The PDK used here is ASAP7 with modified .lib files: the timing, capacitance and power values were changed, while the .lef, .gds and wire RC files are unchanged. All results below are for the modified .lib, and differ from what the original PDK gives.

==> src/rtl/poll_scheduler_if.sv <==
`default_nettype none
// +--------------------------------------------------------------------------+
// | poll_scheduler_if : device poll bus plus CPU queue read port              |
// | Rev 1.0                                                                   |
// +--------------------------------------------------------------------------+
interface poll_scheduler_if #(
  parameter int N_DEV = 4
);
  logic [N_DEV-1:0]    dev_a0;
  logic [N_DEV-1:0]    dev_ack;
  logic [16*N_DEV-1:0] dev_data;
  logic                cpu_a0;
  logic                cpu_rd;
  logic [15:0]         cpu_data;

  // master is the scheduler, slave is the device/CPU side
  modport master (
    output dev_a0, dev_ack, cpu_data,
    input  dev_data, cpu_a0, cpu_rd
  );
  modport slave (
    input  dev_a0, dev_ack, cpu_data,
    output dev_data, cpu_a0, cpu_rd
  );
endinterface
`default_nettype wire

==> src/rtl/poll_scheduler.sv <==
`default_nettype none
// +--------------------------------------------------------------------------+
// | poll_scheduler : scans status/data devices, queues {id,data} for the CPU  |
// | Option macro POLL_SCHED_PRIORITY_EN: fixed priority (idx 0 after service) |
// | Rev 1.0                                                                   |
// +--------------------------------------------------------------------------+
module poll_scheduler #(
  parameter int N_DEV      = 4,
  parameter int FIFO_DEPTH = 4
) (
  input  logic              clk,
  input  logic              reset,
  poll_scheduler_if.master  bus
);
  localparam int IDX_W = $clog2(N_DEV);
  localparam int PTR_W = $clog2(FIFO_DEPTH);
  localparam int CNT_W = $clog2(FIFO_DEPTH + 1);
  localparam logic [IDX_W-1:0] LAST_IDX = IDX_W'(N_DEV - 1);
  localparam logic [CNT_W-1:0] FULL_CNT = CNT_W'(FIFO_DEPTH);

  typedef enum logic [0:0] {
    S_STATUS = 1'b0,
    S_DATA   = 1'b1
  } state_t;

  state_t           state;
  logic [IDX_W-1:0] idx;
  logic [IDX_W-1:0] fifo_id   [FIFO_DEPTH];
  logic [15:0]      fifo_data [FIFO_DEPTH];
  logic [PTR_W-1:0] head;
  logic [PTR_W-1:0] tail;
  logic [CNT_W-1:0] count;

  logic [15:0]      dev_word [N_DEV];
  logic [15:0]      cur_word;
  logic [IDX_W-1:0] next_idx;
  logic [N_DEV-1:0] sel;
  logic             full;
  logic             nonempty;
  logic             push;
  logic             pop;
  logic [IDX_W-1:0] head_id;
  logic [15:0]      head_data;
  logic [15:0]      status_word;

  generate
    for (genvar g = 0; g < N_DEV; g++) begin : g_dev_word
      assign dev_word[g] = bus.dev_data[16*g +: 16];
    end
  endgenerate

  assign cur_word = dev_word[idx];
  assign next_idx = (idx == LAST_IDX) ? '0 : idx + 1'b1;
  assign sel      = {{(N_DEV-1){1'b0}}, 1'b1} << idx;
  assign full     = (count == FULL_CNT);
  assign nonempty = (count != '0);
  assign push     = (state == S_DATA);
  assign pop      = bus.cpu_rd && !bus.cpu_a0 && nonempty;

  assign bus.dev_a0  = (state == S_STATUS) ? sel : '0;
  // Gated by reset so an interrupted service leaves the device event pending
  assign bus.dev_ack = (state == S_DATA && !reset) ? sel : '0;

  assign head_id     = nonempty ? fifo_id[head]   : '0;
  assign head_data   = nonempty ? fifo_data[head] : 16'h0000;
  assign status_word = {8'(head_id), 6'(count), full, nonempty};
  assign bus.cpu_data = bus.cpu_a0 ? status_word : head_data;

  always_ff @(posedge clk) begin
    if (reset) begin
      state <= S_STATUS;
      idx   <= '0;
      head  <= '0;
      tail  <= '0;
      count <= '0;
    end else begin
      case (state)
        S_STATUS: begin
          if (cur_word[0] && !full) begin
            state <= S_DATA;
          end else begin
            idx <= next_idx;
          end
        end
        S_DATA: begin
          // Fullness was checked in the status cycle, so this push always fits
          fifo_id[tail]   <= idx;
          fifo_data[tail] <= cur_word;
          tail            <= tail + 1'b1;
`ifdef POLL_SCHED_PRIORITY_EN
          idx             <= '0;
`else
          idx             <= next_idx;
`endif
          state           <= S_STATUS;
        end
        default: state <= S_STATUS;
      endcase

      if (pop) begin
        head <= head + 1'b1;
      end

      case ({push, pop})
        2'b10:   count <= count + 1'b1;
        2'b01:   count <= count - 1'b1;
        default: ;
      endcase
    end
  end
endmodule
`default_nettype wire

==> src/flat_wrapper.sv <==
// flat-port wrapper written by rule: the top's interface ports become plain ports
module poll_scheduler_flat 
#(
  parameter int N_DEV      = 4,
  parameter int FIFO_DEPTH = 4
)
  (clk, reset, bus_dev_a0, bus_dev_ack, bus_cpu_data, bus_dev_data, bus_cpu_a0, bus_cpu_rd);
  poll_scheduler_if #(.N_DEV(N_DEV)) bus_i ();
  input  logic clk;
  input  logic reset;
  output wire logic [$bits(bus_i.dev_a0)-1:0] bus_dev_a0;
  output wire logic [$bits(bus_i.dev_ack)-1:0] bus_dev_ack;
  output wire logic [$bits(bus_i.cpu_data)-1:0] bus_cpu_data;
  input wire logic [$bits(bus_i.dev_data)-1:0] bus_dev_data;
  input wire logic [$bits(bus_i.cpu_a0)-1:0] bus_cpu_a0;
  input wire logic [$bits(bus_i.cpu_rd)-1:0] bus_cpu_rd;
  assign bus_dev_a0 = bus_i.dev_a0;
  assign bus_dev_ack = bus_i.dev_ack;
  assign bus_cpu_data = bus_i.cpu_data;
  assign bus_i.dev_data = bus_dev_data;
  assign bus_i.cpu_a0 = bus_cpu_a0;
  assign bus_i.cpu_rd = bus_cpu_rd;
  poll_scheduler #(.N_DEV(N_DEV), .FIFO_DEPTH(FIFO_DEPTH)) u_core (.clk(clk), .reset(reset), .bus(bus_i));
endmodule
==> config.mk <==
export PLATFORM = asap7
export DESIGN_NAME = poll_scheduler_flat
export DESIGN_NICKNAME = d
export VERILOG_FILES = /design/src/rtl/poll_scheduler_if.sv /design/src/rtl/poll_scheduler.sv /design/src/flat_wrapper.sv
export SDC_FILE = /design/constraint.sdc
export NUM_CORES = 1
export LEC_CHECK = 0
export ABC_AREA = 1
export BUFFER_PORTS_ARGS = -buffer_cell BUFx4_ASAP7_75t_R
export CELL_PAD_IN_SITES_DETAIL_PLACEMENT = 1
export CELL_PAD_IN_SITES_GLOBAL_PLACEMENT = 1
export CORE_MARGIN = 0.5
export CORE_UTILIZATION = 37
export CORNER = TC
export DETAILED_ROUTE_END_ITERATION = 16
export PLACE_DENSITY = 0.65
export SLEW_MARGIN = 30
export SYNTH_ARGS = -nofsm -noshare
export SYNTH_HDL_FRONTEND = slang
export SYNTH_SLANG_ARGS = --single-unit
export TC_NLDM_LIB_FILES = /design/modified/asap7sc7p5t_AO_RVT_TT_nldm_211120.lib /design/modified/asap7sc7p5t_INVBUF_RVT_TT_nldm_220122.lib /design/modified/asap7sc7p5t_OA_RVT_TT_nldm_211120.lib /design/modified/asap7sc7p5t_SIMPLE_RVT_TT_nldm_211120.lib /design/modified/asap7sc7p5t_SEQ_RVT_TT_nldm_220123.lib
==> constraint.sdc <==
# times in ps, capacitances in fF
create_clock -name clk -period 315 [get_ports clk]
set_input_delay 0 -clock clk [delete_from_list [all_inputs] [get_ports clk]]
set_output_delay 0 -clock clk [all_outputs]
set_load 2 [all_outputs]
==> asap7_excerpts/config.mk <==
# From asap7/config.mk (excerpt)
# The design's config.mk overrides what is set with ?=.
export DONT_USE_CELLS          = *x1p*_ASAP7* *xp*_ASAP7*
export DONT_USE_CELLS          += SDF* ICG*
export MIN_ROUTING_LAYER       ?= M2
export MIN_CLK_ROUTING_LAYER   ?= M4
export MAX_ROUTING_LAYER       ?= M7
==> asap7_excerpts/tech.lef <==
# From asap7/lef/asap7_tech_1x_201209.lef (excerpt)
LAYER M2
  TYPE ROUTING ;
  DIRECTION HORIZONTAL ;
  WIDTH 0.018 ;
  PITCH 0.045 0.036 ;
END M2
LAYER M3
  TYPE ROUTING ;
  DIRECTION VERTICAL ;
  PITCH 0.036 ;
  WIDTH 0.018 ;
END M3
LAYER M4
  TYPE ROUTING ;
  DIRECTION HORIZONTAL ;
  PITCH 0.048 ;
  WIDTH 0.024 ;
END M4
LAYER M5
  TYPE ROUTING ;
  DIRECTION VERTICAL ;
  PITCH 0.048 ;
  WIDTH 0.024 ;
END M5
LAYER M6
  TYPE ROUTING ;
  DIRECTION HORIZONTAL ;
  PITCH 0.064 ;
  WIDTH 0.032 ;
END M6
LAYER M7
  TYPE ROUTING ;
  DIRECTION VERTICAL ;
  PITCH 0.064 ;
  WIDTH 0.032 ;
  TYPE ROUTING ;
  DIRECTION VERTICAL ;
END M7
# From asap7/lef/asap7sc7p5t_28_R_1x_220121a.lef (excerpt)
SITE asap7sc7p5t
  CLASS CORE ;
  SIZE 0.054 BY 0.270 ;
END asap7sc7p5t
==> asap7_excerpts/setRC.tcl <==
# From asap7/setRC.tcl (excerpt)
# Resistance in kohm and capacitance in fF, per um of wire. Final timing uses extracted values instead.
set_layer_rc -layer M2 -resistance 4.62311E-02 -capacitance 1.84542E-01
set_layer_rc -layer M3 -resistance 3.63251E-02 -capacitance 1.53955E-01
set_layer_rc -layer M4 -resistance 2.03083E-02 -capacitance 1.89434E-01
set_layer_rc -layer M5 -resistance 1.93005E-02 -capacitance 1.71593E-01
set_layer_rc -layer M6 -resistance 1.18619E-02 -capacitance 1.76146E-01
set_layer_rc -layer M7 -resistance 1.25311E-02 -capacitance 1.47030E-01
set_wire_rc -signal -resistance 3.23151E-02 -capacitance 1.73323E-01
set_wire_rc -clock -resistance 5.13971E-02 -capacitance 1.44549E-01
==> asap7_excerpts/modified/cells.lib <==
/* modified .lib (not the original values) */
/* An excerpt, not the whole library; the values are the modified ones that the flow read. It holds,
   for a selection of cell families, the type with the most instances after synthesis. Some cells of
   the worst setup path after synthesis are included. Delay tables are given for some arcs of that
   path, cut to the rows and columns near its slews and loads. Further tables are examples, with
   their first few index points only. Units and nominal conditions, the same in each file, are given
   once. Other cells, attributes and tables are omitted. */
/* /design/modified/asap7sc7p5t_AO_RVT_TT_nldm_211120.lib (modified) */
library (asap7sc7p5t_AO_RVT_TT_nldm_211120) {
  delay_model : table_lookup;
  capacitive_load_unit (1,ff);
  leakage_power_unit : "1pW";
  time_unit : "1ps";
  voltage_unit : "1V";
  nom_voltage : 0.7;
  lu_table_template (delay_template_7x7_x1) {
    variable_1 : input_net_transition;
    variable_2 : total_output_net_capacitance;
  }
  cell (AO22x1_ASAP7_75t_R) {
    area : 0.13122;
    leakage_power () {
      value : 69.0952;
    }
    pin (Y) {
      direction : output;
      function : "(A1 * A2) + (B1 * B2)";
      timing () {
        related_pin : "A1";
        timing_sense : positive_unate;
        timing_type : combinational;
        cell_rise (delay_template_7x7_x1) {
          index_1 ("5, 10, 20");
          index_2 ("0.72, 1.44");
          values ( \
            "24.8806, 29.1295", \
            "26.2823, 30.528", \
            "29.0151, 33.251" \
          );
        }
      }
    }
    pin (A1) {
      direction : input;
      capacitance : 0.343423;
      rise_capacitance : 0.343423;
      fall_capacitance : 0.342917;
    }
    pin (A2) {
      direction : input;
      capacitance : 0.37589;
      rise_capacitance : 0.371918;
      fall_capacitance : 0.37589;
    }
    pin (B1) {
      direction : input;
      capacitance : 0.365177;
      rise_capacitance : 0.365177;
      fall_capacitance : 0.360262;
    }
    pin (B2) {
      direction : input;
      capacitance : 0.389567;
      rise_capacitance : 0.389567;
      fall_capacitance : 0.38938;
    }
  }
}
/* /design/modified/asap7sc7p5t_INVBUF_RVT_TT_nldm_220122.lib (modified) */
library (asap7sc7p5t_INVBUF_RVT_TT_nldm_211120) {
  lu_table_template (delay_template_7x7_x1) {
    variable_1 : input_net_transition;
    variable_2 : total_output_net_capacitance;
  }
  power_lut_template (power_template_7x7_x1) {
    variable_1 : input_transition_time;
    variable_2 : total_output_net_capacitance;
  }
  cell (BUFx12f_ASAP7_75t_R) {
    area : 0.26244;
    pin (Y) {
      direction : output;
      function : "A";
      timing () {
        related_pin : "A";
        timing_sense : positive_unate;
        timing_type : combinational;
        cell_fall (delay_template_7x7_x1) {
          index_1 ("5, 10, 20");
          index_2 ("5.76, 11.52, 23.04");
          values ( \
            "11.3772, 13.0295, 15.7858", \
            "12.685, 14.3418, 17.1117", \
            "15.1357, 16.7865, 19.5372" \
          );
        }
      }
    }
    pin (A) {
      direction : input;
      capacitance : 2.27259;
      rise_capacitance : 2.27259;
      fall_capacitance : 2.27117;
    }
  }
  cell (BUFx2_ASAP7_75t_R) {
    area : 0.0729;
    leakage_power () {
      value : 105.048;
    }
    pin (Y) {
      direction : output;
      function : "A";
    }
    pin (A) {
      direction : input;
      capacitance : 0.518251;
      rise_capacitance : 0.518251;
      fall_capacitance : 0.518203;
    }
  }
  cell (BUFx3_ASAP7_75t_R) {
    area : 0.08748;
    pin (Y) {
      direction : output;
      function : "A";
      timing () {
        related_pin : "A";
        timing_sense : positive_unate;
        timing_type : combinational;
        cell_fall (delay_template_7x7_x1) {
          index_1 ("5, 10, 20");
          index_2 ("2.88, 5.76, 11.52");
          values ( \
            "13.2067, 15.8378, 20.4928", \
            "14.3965, 17.0265, 21.6973", \
            "16.9655, 19.581, 24.1333" \
          );
        }
      }
    }
    pin (A) {
      direction : input;
      capacitance : 0.610702;
      rise_capacitance : 0.610702;
      fall_capacitance : 0.610679;
    }
  }
  cell (INVx1_ASAP7_75t_R) {
    area : 0.04374;
    leakage_power () {
      value : 29.1605;
    }
    pin (Y) {
      direction : output;
      function : "!A";
      internal_power () {
        related_pin : "A";
        rise_power (power_template_7x7_x1) {
          index_1 ("5, 10, 20");
          index_2 ("0.72, 1.44");
          values ( \
            "0.119144, 0.122262", \
            "0.113912, 0.116853", \
            "0.112078, 0.113937" \
          );
        }
      }
    }
    pin (A) {
      direction : input;
      capacitance : 0.508341;
      rise_capacitance : 0.508341;
      fall_capacitance : 0.508111;
    }
  }
  cell (INVx2_ASAP7_75t_R) {
    area : 0.05832;
    pin (Y) {
      direction : output;
      function : "!A";
      timing () {
        related_pin : "A";
        timing_sense : negative_unate;
        timing_type : combinational;
        cell_fall (delay_template_7x7_x1) {
          index_1 ("20, 40");
          index_2 ("1.44, 2.88");
          values ( \
            "6.90846, 9.34373", \
            "9.07186, 12.4378" \
          );
        }
      }
    }
    pin (A) {
      direction : input;
      capacitance : 0.978104;
      rise_capacitance : 0.978104;
      fall_capacitance : 0.97712;
    }
  }
}
/* /design/modified/asap7sc7p5t_OA_RVT_TT_nldm_211120.lib (modified) */
library (asap7sc7p5t_OA_RVT_TT_nldm_211120) {
  lu_table_template (delay_template_7x7_x1) {
    variable_1 : input_net_transition;
    variable_2 : total_output_net_capacitance;
  }
  cell (OA21x2_ASAP7_75t_R) {
    area : 0.10206;
    leakage_power () {
      value : 113.806;
    }
    pin (Y) {
      direction : output;
      function : "(A1 * B) + (A2 * B)";
      timing () {
        related_pin : "A1";
        timing_sense : positive_unate;
        timing_type : combinational;
        cell_rise (delay_template_7x7_x1) {
          index_1 ("5, 10");
          index_2 ("1.44, 2.88");
          values ( \
            "22.7177, 26.6897", \
            "24.3557, 28.3251" \
          );
        }
      }
    }
    pin (A1) {
      direction : input;
      capacitance : 0.637887;
      rise_capacitance : 0.629217;
      fall_capacitance : 0.637887;
    }
    pin (A2) {
      direction : input;
      capacitance : 0.672625;
      rise_capacitance : 0.671513;
      fall_capacitance : 0.672625;
    }
    pin (B) {
      direction : input;
      capacitance : 0.658552;
      rise_capacitance : 0.658552;
      fall_capacitance : 0.649878;
    }
  }
}
/* /design/modified/asap7sc7p5t_SIMPLE_RVT_TT_nldm_211120.lib (modified) */
library (asap7sc7p5t_SIMPLE_RVT_TT_nldm_211120) {
  lu_table_template (delay_template_7x7_x1) {
    variable_1 : input_net_transition;
    variable_2 : total_output_net_capacitance;
  }
  power_lut_template (power_template_7x7_x1) {
    variable_1 : input_transition_time;
    variable_2 : total_output_net_capacitance;
  }
  cell (AND2x2_ASAP7_75t_R) {
    area : 0.08748;
    leakage_power () {
      value : 169.258;
    }
    pin (Y) {
      direction : output;
      function : "(A * B)";
    }
    pin (A) {
      direction : input;
      capacitance : 0.584824;
      rise_capacitance : 0.584824;
      fall_capacitance : 0.568825;
    }
    pin (B) {
      direction : input;
      capacitance : 0.63685;
      rise_capacitance : 0.63649;
      fall_capacitance : 0.63685;
    }
  }
  cell (AND2x4_ASAP7_75t_R) {
    area : 0.1458;
    pin (Y) {
      direction : output;
      function : "(A * B)";
      timing () {
        related_pin : "B";
        timing_sense : positive_unate;
        timing_type : combinational;
        cell_fall (delay_template_7x7_x1) {
          index_1 ("5, 10, 20");
          index_2 ("2.88, 5.76, 11.52");
          values ( \
            "21.6131, 25.1909, 31.411", \
            "23.5447, 27.1618, 33.3717", \
            "27.8307, 31.44, 37.4766" \
          );
        }
      }
    }
    pin (A) {
      direction : input;
      capacitance : 1.23761;
      rise_capacitance : 1.23761;
      fall_capacitance : 1.21017;
    }
    pin (B) {
      direction : input;
      capacitance : 1.19356;
      rise_capacitance : 1.19239;
      fall_capacitance : 1.19356;
    }
  }
  cell (NAND2x1_ASAP7_75t_R) {
    area : 0.08748;
    leakage_power () {
      value : 58.3907;
    }
    pin (Y) {
      direction : output;
      function : "(!A) + (!B)";
      timing () {
        related_pin : "A";
        timing_sense : negative_unate;
        timing_type : combinational;
        cell_rise (delay_template_7x7_x1) {
          index_1 ("5, 10, 20");
          index_2 ("0.72, 1.44, 2.88");
          values ( \
            "9.6507, 12.4074, 17.7842", \
            "11.246, 14.0932, 19.4521", \
            "14.6482, 17.4417, 22.8669" \
          );
        }
      }
    }
    pin (A) {
      direction : input;
      capacitance : 0.861459;
      rise_capacitance : 0.861459;
      fall_capacitance : 0.829955;
    }
    pin (B) {
      direction : input;
      capacitance : 0.861588;
      rise_capacitance : 0.860293;
      fall_capacitance : 0.861588;
    }
  }
  cell (NOR2x1_ASAP7_75t_R) {
    area : 0.08748;
    leakage_power () {
      value : 78.7803;
    }
    pin (Y) {
      direction : output;
      function : "(!A * !B)";
      internal_power () {
        related_pin : "B";
        rise_power (power_template_7x7_x1) {
          index_1 ("5, 10, 20");
          index_2 ("0.72, 1.44, 2.88");
          values ( \
            "0.14141, 0.144182, 0.146173", \
            "0.136927, 0.141191, 0.142374", \
            "0.133849, 0.136121, 0.138646" \
          );
        }
      }
    }
    pin (A) {
      direction : input;
      capacitance : 0.881197;
      rise_capacitance : 0.848094;
      fall_capacitance : 0.881197;
    }
    pin (B) {
      direction : input;
      capacitance : 0.895118;
      rise_capacitance : 0.895118;
      fall_capacitance : 0.892945;
    }
  }
  cell (NOR2x2_ASAP7_75t_R) {
    area : 0.1458;
    pin (Y) {
      direction : output;
      function : "(!A * !B)";
      timing () {
        related_pin : "A";
        timing_sense : negative_unate;
        timing_type : combinational;
        cell_rise (delay_template_7x7_x1) {
          index_1 ("5, 10");
          index_2 ("1.44, 2.88, 5.76, 11.52");
          values ( \
            "6.9743, 9.11332, 13.3218, 21.6654", \
            "8.08961, 10.2425, 14.472, 22.8223" \
          );
        }
      }
    }
    pin (A) {
      direction : input;
      capacitance : 1.6991;
      rise_capacitance : 1.63912;
      fall_capacitance : 1.6991;
    }
    pin (B) {
      direction : input;
      capacitance : 1.80473;
      rise_capacitance : 1.80473;
      fall_capacitance : 1.7983;
    }
  }
  cell (OR3x1_ASAP7_75t_R) {
    area : 0.08748;
    leakage_power () {
      value : 96.8108;
    }
    pin (Y) {
      direction : output;
      function : "(A) + (B) + (C)";
      timing () {
        related_pin : "A";
        timing_sense : positive_unate;
        timing_type : combinational;
        cell_fall (delay_template_7x7_x1) {
          index_1 ("5, 10");
          index_2 ("0.72, 1.44");
          values ( \
            "24.9734, 28.4602", \
            "25.982, 29.4699" \
          );
        }
      }
    }
    pin (A) {
      direction : input;
      capacitance : 0.585594;
      rise_capacitance : 0.585594;
      fall_capacitance : 0.583518;
    }
    pin (B) {
      direction : input;
      capacitance : 0.547531;
      rise_capacitance : 0.536326;
      fall_capacitance : 0.547531;
    }
    pin (C) {
      direction : input;
      capacitance : 0.547815;
      rise_capacitance : 0.535563;
      fall_capacitance : 0.547815;
    }
  }
  cell (XOR2x2_ASAP7_75t_R) {
    area : 0.16038;
    leakage_power () {
      value : 148.363;
    }
    pin (Y) {
      direction : output;
      function : "(A * !B) + (!A * B)";
      timing () {
        related_pin : "A";
        timing_sense : positive_unate;
        timing_type : combinational;
        when : "!B";
        cell_rise (delay_template_7x7_x1) {
          index_1 ("5, 10");
          index_2 ("1.44, 2.88");
          values ( \
            "18.1419, 21.2187", \
            "19.0919, 22.1666" \
          );
        }
      }
    }
    pin (A) {
      direction : input;
      capacitance : 0.84717;
      rise_capacitance : 0.772015;
      fall_capacitance : 0.84717;
    }
    pin (B) {
      direction : input;
      capacitance : 0.894269;
      rise_capacitance : 0.894269;
      fall_capacitance : 0.88719;
    }
  }
}
/* /design/modified/asap7sc7p5t_SEQ_RVT_TT_nldm_220123.lib (modified) */
library (asap7sc7p5t_SEQ_RVT_TT_nldm_220123) {
  lu_table_template (delay_template_7x7) {
    variable_1 : input_net_transition;
    variable_2 : total_output_net_capacitance;
  }
  power_lut_template (passive_power_template_7x1) {
    variable_1 : input_transition_time;
  }
  cell (DFFHQNx1_ASAP7_75t_R) {
    area : 0.2916;
    leakage_power () {
      value : 130.95;
    }
    pin (QN) {
      direction : output;
      function : "IQN";
      timing () {
        related_pin : "CLK";
        timing_sense : non_unate;
        timing_type : rising_edge;
        cell_fall (delay_template_7x7) {
          index_1 ("5, 10");
          index_2 ("0.72, 1.44, 2.88");
          values ( \
            "30.8696, 34.4278, 40.0825", \
            "32.052, 35.6092, 41.2645" \
          );
        }
      }
    }
    pin (CLK) {
      direction : input;
      capacitance : 0.560188;
      rise_capacitance : 0.559871;
      fall_capacitance : 0.560188;
      internal_power () {
        when : "(!D * !QN)";
        fall_power (passive_power_template_7x1) {
          index_1 ("5, 10");
          values ( \
            "0.338564, 0.336539" \
          );
        }
      }
    }
    pin (D) {
      direction : input;
      capacitance : 0.65941;
      rise_capacitance : 0.65941;
      fall_capacitance : 0.655733;
    }
    ff (IQN,IQNN) {
      clocked_on : "CLK";
      next_state : "!D";
    }
  }
}
(results with the modified .lib)
Word-level counts from Yosys, hierarchy flattened
Memories as Yosys holds them, arrays and structs flattened. A register that Yosys moved wholly into a read port is not among the register bits.
Cells that the tools add are included.
{ "word_totals": {"input_bits": 68, "out_inout_bits": 24, "mem_bits_rw": 72, "n_memories": 2, "ff_bits": 10, "latchBits": 0, "word_cells": 51, "rom_bits": 0} }
{ "mem_list": {"columns": ["name", "depth", "width", "rd", "rd_clocked_by_memory_dff", "write_ports", "line", "rtl"], "rows": [
  ["u_core.fifo_data", 4, 16, 1, 1, 1, "poll_scheduler.sv:29", "logic [15:0] fifo_data [FIFO_DEPTH];"],
  ["u_core.fifo_id", 4, 2, 1, 1, 1, "poll_scheduler.sv:28", "logic [IDX_W-1:0] fifo_id [FIFO_DEPTH];"]
]} }
{ "classes": {"n_shift": 1, "n_lt_le_gt_ge": 1, "addsub": 5, "n_mux": 21, "div_mod_pow": 0, "n_bitwise": 2, "n_mul": 0, "n_eq_ne": 5, "reduce_logical": 9} }
{ "op_table": {"columns": ["cell", "count"], "rows": [
  ["$mux 16", 4],
  ["$bmux 16 s2", 1],
  ["$mux 2", 7],
  ["$mux 4", 2],
  ["$add 2x1->2 const B", 3],
  ["$pmux 3 s2", 1],
  ["$eq 2x2->1 const B", 2],
  ["$logic_and 1x1->1", 4],
  ["$mux 1", 4],
  ["$pmux 2 s2", 1],
  ["$shl 1x2->4 const A", 1],
  ["$add 3x1->3 const B", 1],
  ["$eq 3x3->1 const B", 1],
  ["$ge 3x3->1 const B", 1],
  ["$logic_not 1->1", 3],
  ["$not 2->3", 1],
  ["$reduce_bool 3->1", 1],
  ["$sub 3x1->3 const B", 1],
  ["$eq 2x1->1 const B", 1],
  ["$ne 2x2->1 const B", 1],
  ["$pmux 1 s2", 1],
  ["$reduce_bool 2->1", 1],
  ["$not 1->1", 1]
]} }

Longest topological paths before layout
{ "logic_depth": {"word_depth": 7, "mapped_depth": 11, "ltp_nobuf": 9} }

Worst setup path after synthesis
No wires, ideal clock.
{ "synth_timing": {"path_type": "register -> register", "from": "register u_core.state (netlist: u_core.push)", "to": "memory u_core.fifo_data[2][1]", "path_slack_ps": 148.3, "setup_time_ps": 11.2, "n_path_buf": 3, "period_less_slack_ps": 166.7, "arrival_ps": 155.4, "required_time_ps": 303.8, "path_stages_with_launch": 9, "cell_sequence": "DFFHQNx1 BUFx6f NOR2x2 INVx2 OR3x1 BUFx3 BUFx12f AND2x4 NOR2x2"} }
{ "synth_via": {"elab_chain_cells": 3} }
{ "synth_lines": {"columns": ["item", "line", "rtl"], "rows": [
  ["start, declared", "poll_scheduler.sv:26", "state_t state;"],
  ["start signal, assigned", "poll_scheduler.sv:71", "state <= S_STATUS;"],
  ["start signal, assigned", "poll_scheduler.sv:80", "state <= S_DATA;"],
  ["start signal, assigned", "poll_scheduler.sv:95", "state <= S_STATUS;"],
  ["$mux 1", "poll_scheduler.sv:77", "case (state)"],
  ["$mux 1", "poll_scheduler.sv:70", "if (reset) begin"],
  ["$mux 1 (not written as such)", "poll_scheduler.sv:88", "fifo_data[tail] <= cur_word;"],
  ["end, declared", "poll_scheduler.sv:29", null]
]} }
Every way passes these cells.

Worst setup path after layout
{ "layout_timing": {"from": "register u_core.count[0]", "to": "output bus_cpu_data[10]"} }
{ "layout_via": {"elab_chain_cells": 3} }
{ "layout_lines": {"columns": ["item", "line", "rtl"], "rows": [
  ["start, declared", "poll_scheduler.sv:32", "logic [CNT_W-1:0] count;"],
  ["start signal, assigned", "poll_scheduler.sv:105", "2'b10: count <= count + 1'b1;"],
  ["start signal, assigned", "poll_scheduler.sv:106", "2'b01: count <= count - 1'b1;"],
  ["$reduce_bool 3->1", "poll_scheduler.sv:56", "assign nonempty = (count != '0);"],
  ["$mux 16", "poll_scheduler.sv:65", "assign head_data = nonempty ? fifo_data[head] : 16'h0000;"],
  ["$mux 16", "poll_scheduler.sv:67", "assign bus.cpu_data = bus.cpu_a0 ? status_word : head_data;"],
  ["end, declared", "flat_wrapper.sv:13", "output wire logic [$bits(bus_i.cpu_data)-1:0] bus_cpu_data;"]
]} }
Every way passes these cells.

Cells and area after synthesis, for the excerpt's cell types
{ "synth_cells_by_type": {"columns": ["cell", "count", "area_um2"], "rows": [
  ["NOR2x1", 182, 15.921],
  ["DFFHQNx1", 84, 24.494],
  ["INVx1", 72, 3.149],
  ["BUFx2", 26, 1.895],
  ["OA21x2", 23, 2.347],
  ["AND2x2", 23, 2.012],
  ["AO22x1", 20, 2.624],
  ["BUFx3", 16, 1.400],
  ["NOR2x2", 13, 1.895],
  ["NAND2x1", 12, 1.050],
  ["AND2x4", 8, 1.166],
  ["OR3x1", 7, 0.612],
  ["XOR2x2", 3, 0.481],
  ["INVx2", 3, 0.175],
  ["BUFx12f", 1, 0.262],
  ["other types (13)", 146, 20.427],
  ["total", 639, 79.913]
]} }

Worst setup path after synthesis, arc by arc
No wires, ideal clock.
{ "synth_path_start": {"path_type": "register -> register", "launch_clk_at_ps": 0.0} }
{ "synth_arcs": {"columns": ["cell", "pins", "edges", "input_transition_ps", "fanout", "load_cap_fF", "cell_delay_ps", "out_arrival_ps"], "rows": [
  ["DFFHQNx1", "CLK -> QN", "rise -> fall", 0.0, 1, 1.17, 31.9, 31.9],
  ["BUFx6f", "A -> Y", "fall -> fall", 15.4, 9, 6.75, 15.7, 47.6],
  ["NOR2x2", "A -> Y", "fall -> rise", 8.7, 8, 6.43, 15.1, 62.8],
  ["INVx2", "A -> Y", "rise -> fall", 23.9, 3, 1.75, 7.9, 70.7],
  ["OR3x1", "A -> Y", "fall -> fall", 8.3, 1, 0.61, 25.1, 95.8],
  ["BUFx3", "A -> Y", "fall -> fall", 11.0, 5, 5.41, 17.0, 112.7],
  ["BUFx12f", "A -> Y", "fall -> fall", 11.7, 10, 10.73, 14.5, 127.3],
  ["AND2x4", "B -> Y", "fall -> fall", 8.2, 1, 1.70, 21.4, 148.7],
  ["NOR2x2", "A -> Y", "fall -> rise", 9.4, 1, 0.66, 6.8, 155.4]
]} }
{ "synth_capture": {"arrival_ps": 155.4, "required_time_ps": 303.8, "path_slack_ps": 148.3} }

(results with the modified .lib)
==> out/summary.txt <==
Final Cycle Share: 82.41%
Synth Net Count: 707
Slew Viols, Final: 0
Synth warnings: 1
H-tree lvl count: 3
Final Non-Filler Cells: 819
Core Region: 213.4 um2
Critical Path AT: 260 ps
Final instance area: 90.98 um2
Combined area of the multi-input logic cells: 47.56 um2
I/O Pins: 92
Hpwl dp: 1283 um
Reg area: 24.49 um2
Critical-path cell list: NAND2x1 -> NOR2x1 -> NOR2x1 -> INVx1 -> BUFx3 -> AOI21x1 -> BUFx4
Die area: 246.4 um2
Hold Crit Class: input port to flip-flop
CP required: 315 ps
Final min period: 259.6 ps
Drt via density: 6.535
Synth Instances: 639
Status: finished, final reports clean
Distinct cells, synth: 28
Max-cap violation count: 0
Antenna diodes: 0
Highest-delay cell along the critical path: DFFHQNx1
GRT Residual Overflow: 0
Pleak: 56.22 nW
Initial DRC Count: 67
Clk pin slew, worst setup/hold paths: 22 ps
Synth Cell Area: 79.91 um2
Worst rel slew slack: 65.95%
PwrDens: 15490 nW/um2
Total power: 1.409 mW
DRC: 0
Routability-driven placement congestion ratio: 0.5365
Setup violators final: 0
Pin count of the biggest net entering global routing: 47
Clk buf depth: 2
Routed via count: 5352
Startpoint Class: flip-flop
DR pass1 iterations: 2
Clock buffer count from CTS: 9
Die Ht: 15.70 um
Pre-CTS setup slack: 80.14 ps
Filler Cells Inserted: 1337
Post-synth ARST share: 0%
Dominant synthesized flop cell: DFFHQNx1
Setup slack, reg-to-reg: 80 ps
Crit path largest cell delay: 48 ps
Post-CTS sizing: 0
First-pass GRT wire length: 2863 um
Root buf cell: BUFx4
Max VDD drop: 3980 uV
Area Growth Syn to Fin: 13.85%
Placement-stage cell area: 89.00 um2
Die width: 15.70 um
Fmax: 3852 MHz
Post-detailed-route count of antenna-violating nets: 0
Crit. End Element: primary output
Vias in the first global route: 5497
Buf/Inv on CP: 3
Hold buffer count at CTS: 3
Fin worst setup slack: 55.40 ps
Buffers on Ports: 91
Slew of the pin with the lowest slew margin: 108.9 ps
Seq/Total Area, Yosys: 30.65%
Clk sinks: 84
Post-Place Cells: 800
FP Rows: 54
CP max FO: 12
Worst clock skew: 4.010 ps
Final-report hold violation count: 0
Final TNS setup: 0 ps
Syn_area_per_cell: 0.1251 um2
Nets: 774
CP most frequent cell: NOR2x1
Worst setup path class: flip-flop to primary output
Total wire length: 1842 um
Setup bufs post-CTS: 0
Initial Utilization: 37.45%
Share of cells above drive strength 1: 28.97%
TritonCTS clock tree: built
Delay-heaviest family, CP: buffers and inverters
Overall global routing resource usage: 9.498%
DR WL/cell: 2.249 um
Register bit count reported by yosys: 84
Unrepaired setup endpoints after global routing: no
Worst-Skew Late Latency: 46 ps
==> registers in the layout, indices dropped and copies added, names as in the netlist, named ones only <==
| signal | flops |
|---|---|
| u_core.count | 3 |
| u_core.fifo_data | 64 |
| u_core.fifo_id | 8 |
| u_core.head | 2 |
| u_core.idx | 2 |
| u_core.push | 1 |
| u_core.tail | 2 |
==> synthesized netlist by cell type, types with 2 or more instances <==
cell type | number | share of area, %
AND2x2 | 23 | 2.5
AND2x4 | 8 | 1.5
AND3x1 | 5 | 0.55
AND3x4 | 2 | 0.51
AO21x1 | 13 | 1.4
AO22x1 | 20 | 3.3
AO22x2 | 7 | 1.3
AOI211x1 | 10 | 2.2
AOI21x1 | 15 | 2.2
BUFx2 | 26 | 2.4
BUFx3 | 16 | 1.8
BUFx4f | 2 | 0.29
BUFx6f | 4 | 0.73
DFFHQNx1 | 84 | 31
INVx1 | 72 | 3.9
INVx2 | 3 | 0.22
NAND2x1 | 12 | 1.3
NOR2x1 | 182 | 20
NOR2x2 | 13 | 2.4
NOR3x1 | 67 | 13
OA21x2 | 23 | 2.9
OAI21x1 | 18 | 2.6
OR3x1 | 7 | 0.77
XOR2x2 | 3 | 0.60
==> tightest hold or removal path: stages <==
cell and delay [ps]:
BUFx2 9, BUFx2 10, BUFx4 18, AO21x1 17
NOR2x1 6
==> cells by family after synthesis <==
kind of cell / synth area share (%)
buf+inv: 9.834
xor+xnor: 0.6021
simple gates: 42.86
flops: 30.65
compound gates: 16.06
==> power breakdown <==
group,internal (mW),leakage (nW),switching (mW)
clock,0.0618,1.61,0.129
combinational,0.298,43.7,0.528
sequential,0.321,10.9,0.0715
==> through the flow <==
step | utilization (%) | hold slack [ps]
after CTS | 42.64 | 3.451
after detailed placement | 41.71 | 27.59
final | 42.64 | 4.631
after global placement | 41.71 | 27.45
after global routing | 42.64 | 3.851
after floorplan | - | 14.76
==> final timing paths <==
kind | startpoint | to | cells after the start
worst max register to register | u_core.idx[0] | u_core.fifo_data[3][14] | 6
worst max-delay path | u_core.count[0] | bus_cpu_data[10] | 7
worst min-delay path | reset | u_core.tail[0] | 5
worst min register to register | u_core.fifo_data[0][11] | u_core.fifo_data[0][11] | 3
==> cell type report <==
type | count | area share [%]
multi-input combinational | 429 | 52.28
sequential | 84 | 26.92
timing repair buffer | 105 | 11.57
inverter | 77 | 3.830
tap | 108 | 3.462
clock buffer | 13 | 1.603
clock inverter | 3 | 0.3365
==> layer usage <==
metal / vias to the layer above / wire (um) / track usage [%]
M1: 2153 / - / -
M2: 2935 / 810 / 22.38
M3: 211 / 896 / 19.38
M4: 53 / 91 / 1.798
M5: 0 / 43 / 2.396
M6: 0 / 0 / 0
M7: - / 0 / 0
==> placed cells by master (no fill, tap or decap), drive strengths merged <==
cell type / Yosys / final
AND2: 31 / 31
AND3: 7 / 7
AO21: 14 / 14
AO22: 27 / 27
AOI21: 15 / 15
AOI211: 10 / 10
BUF: 49 / 118
DFFHQN: 84 / 84
INV: 77 / 80
NAND2: 12 / 12
NOR2: 195 / 195
NOR3: 67 / 67
OA21: 23 / 23
OAI21: 18 / 18
OR3: 7 / 7
XOR2: 3 / 3
Power figures use the tool's default switching activity.
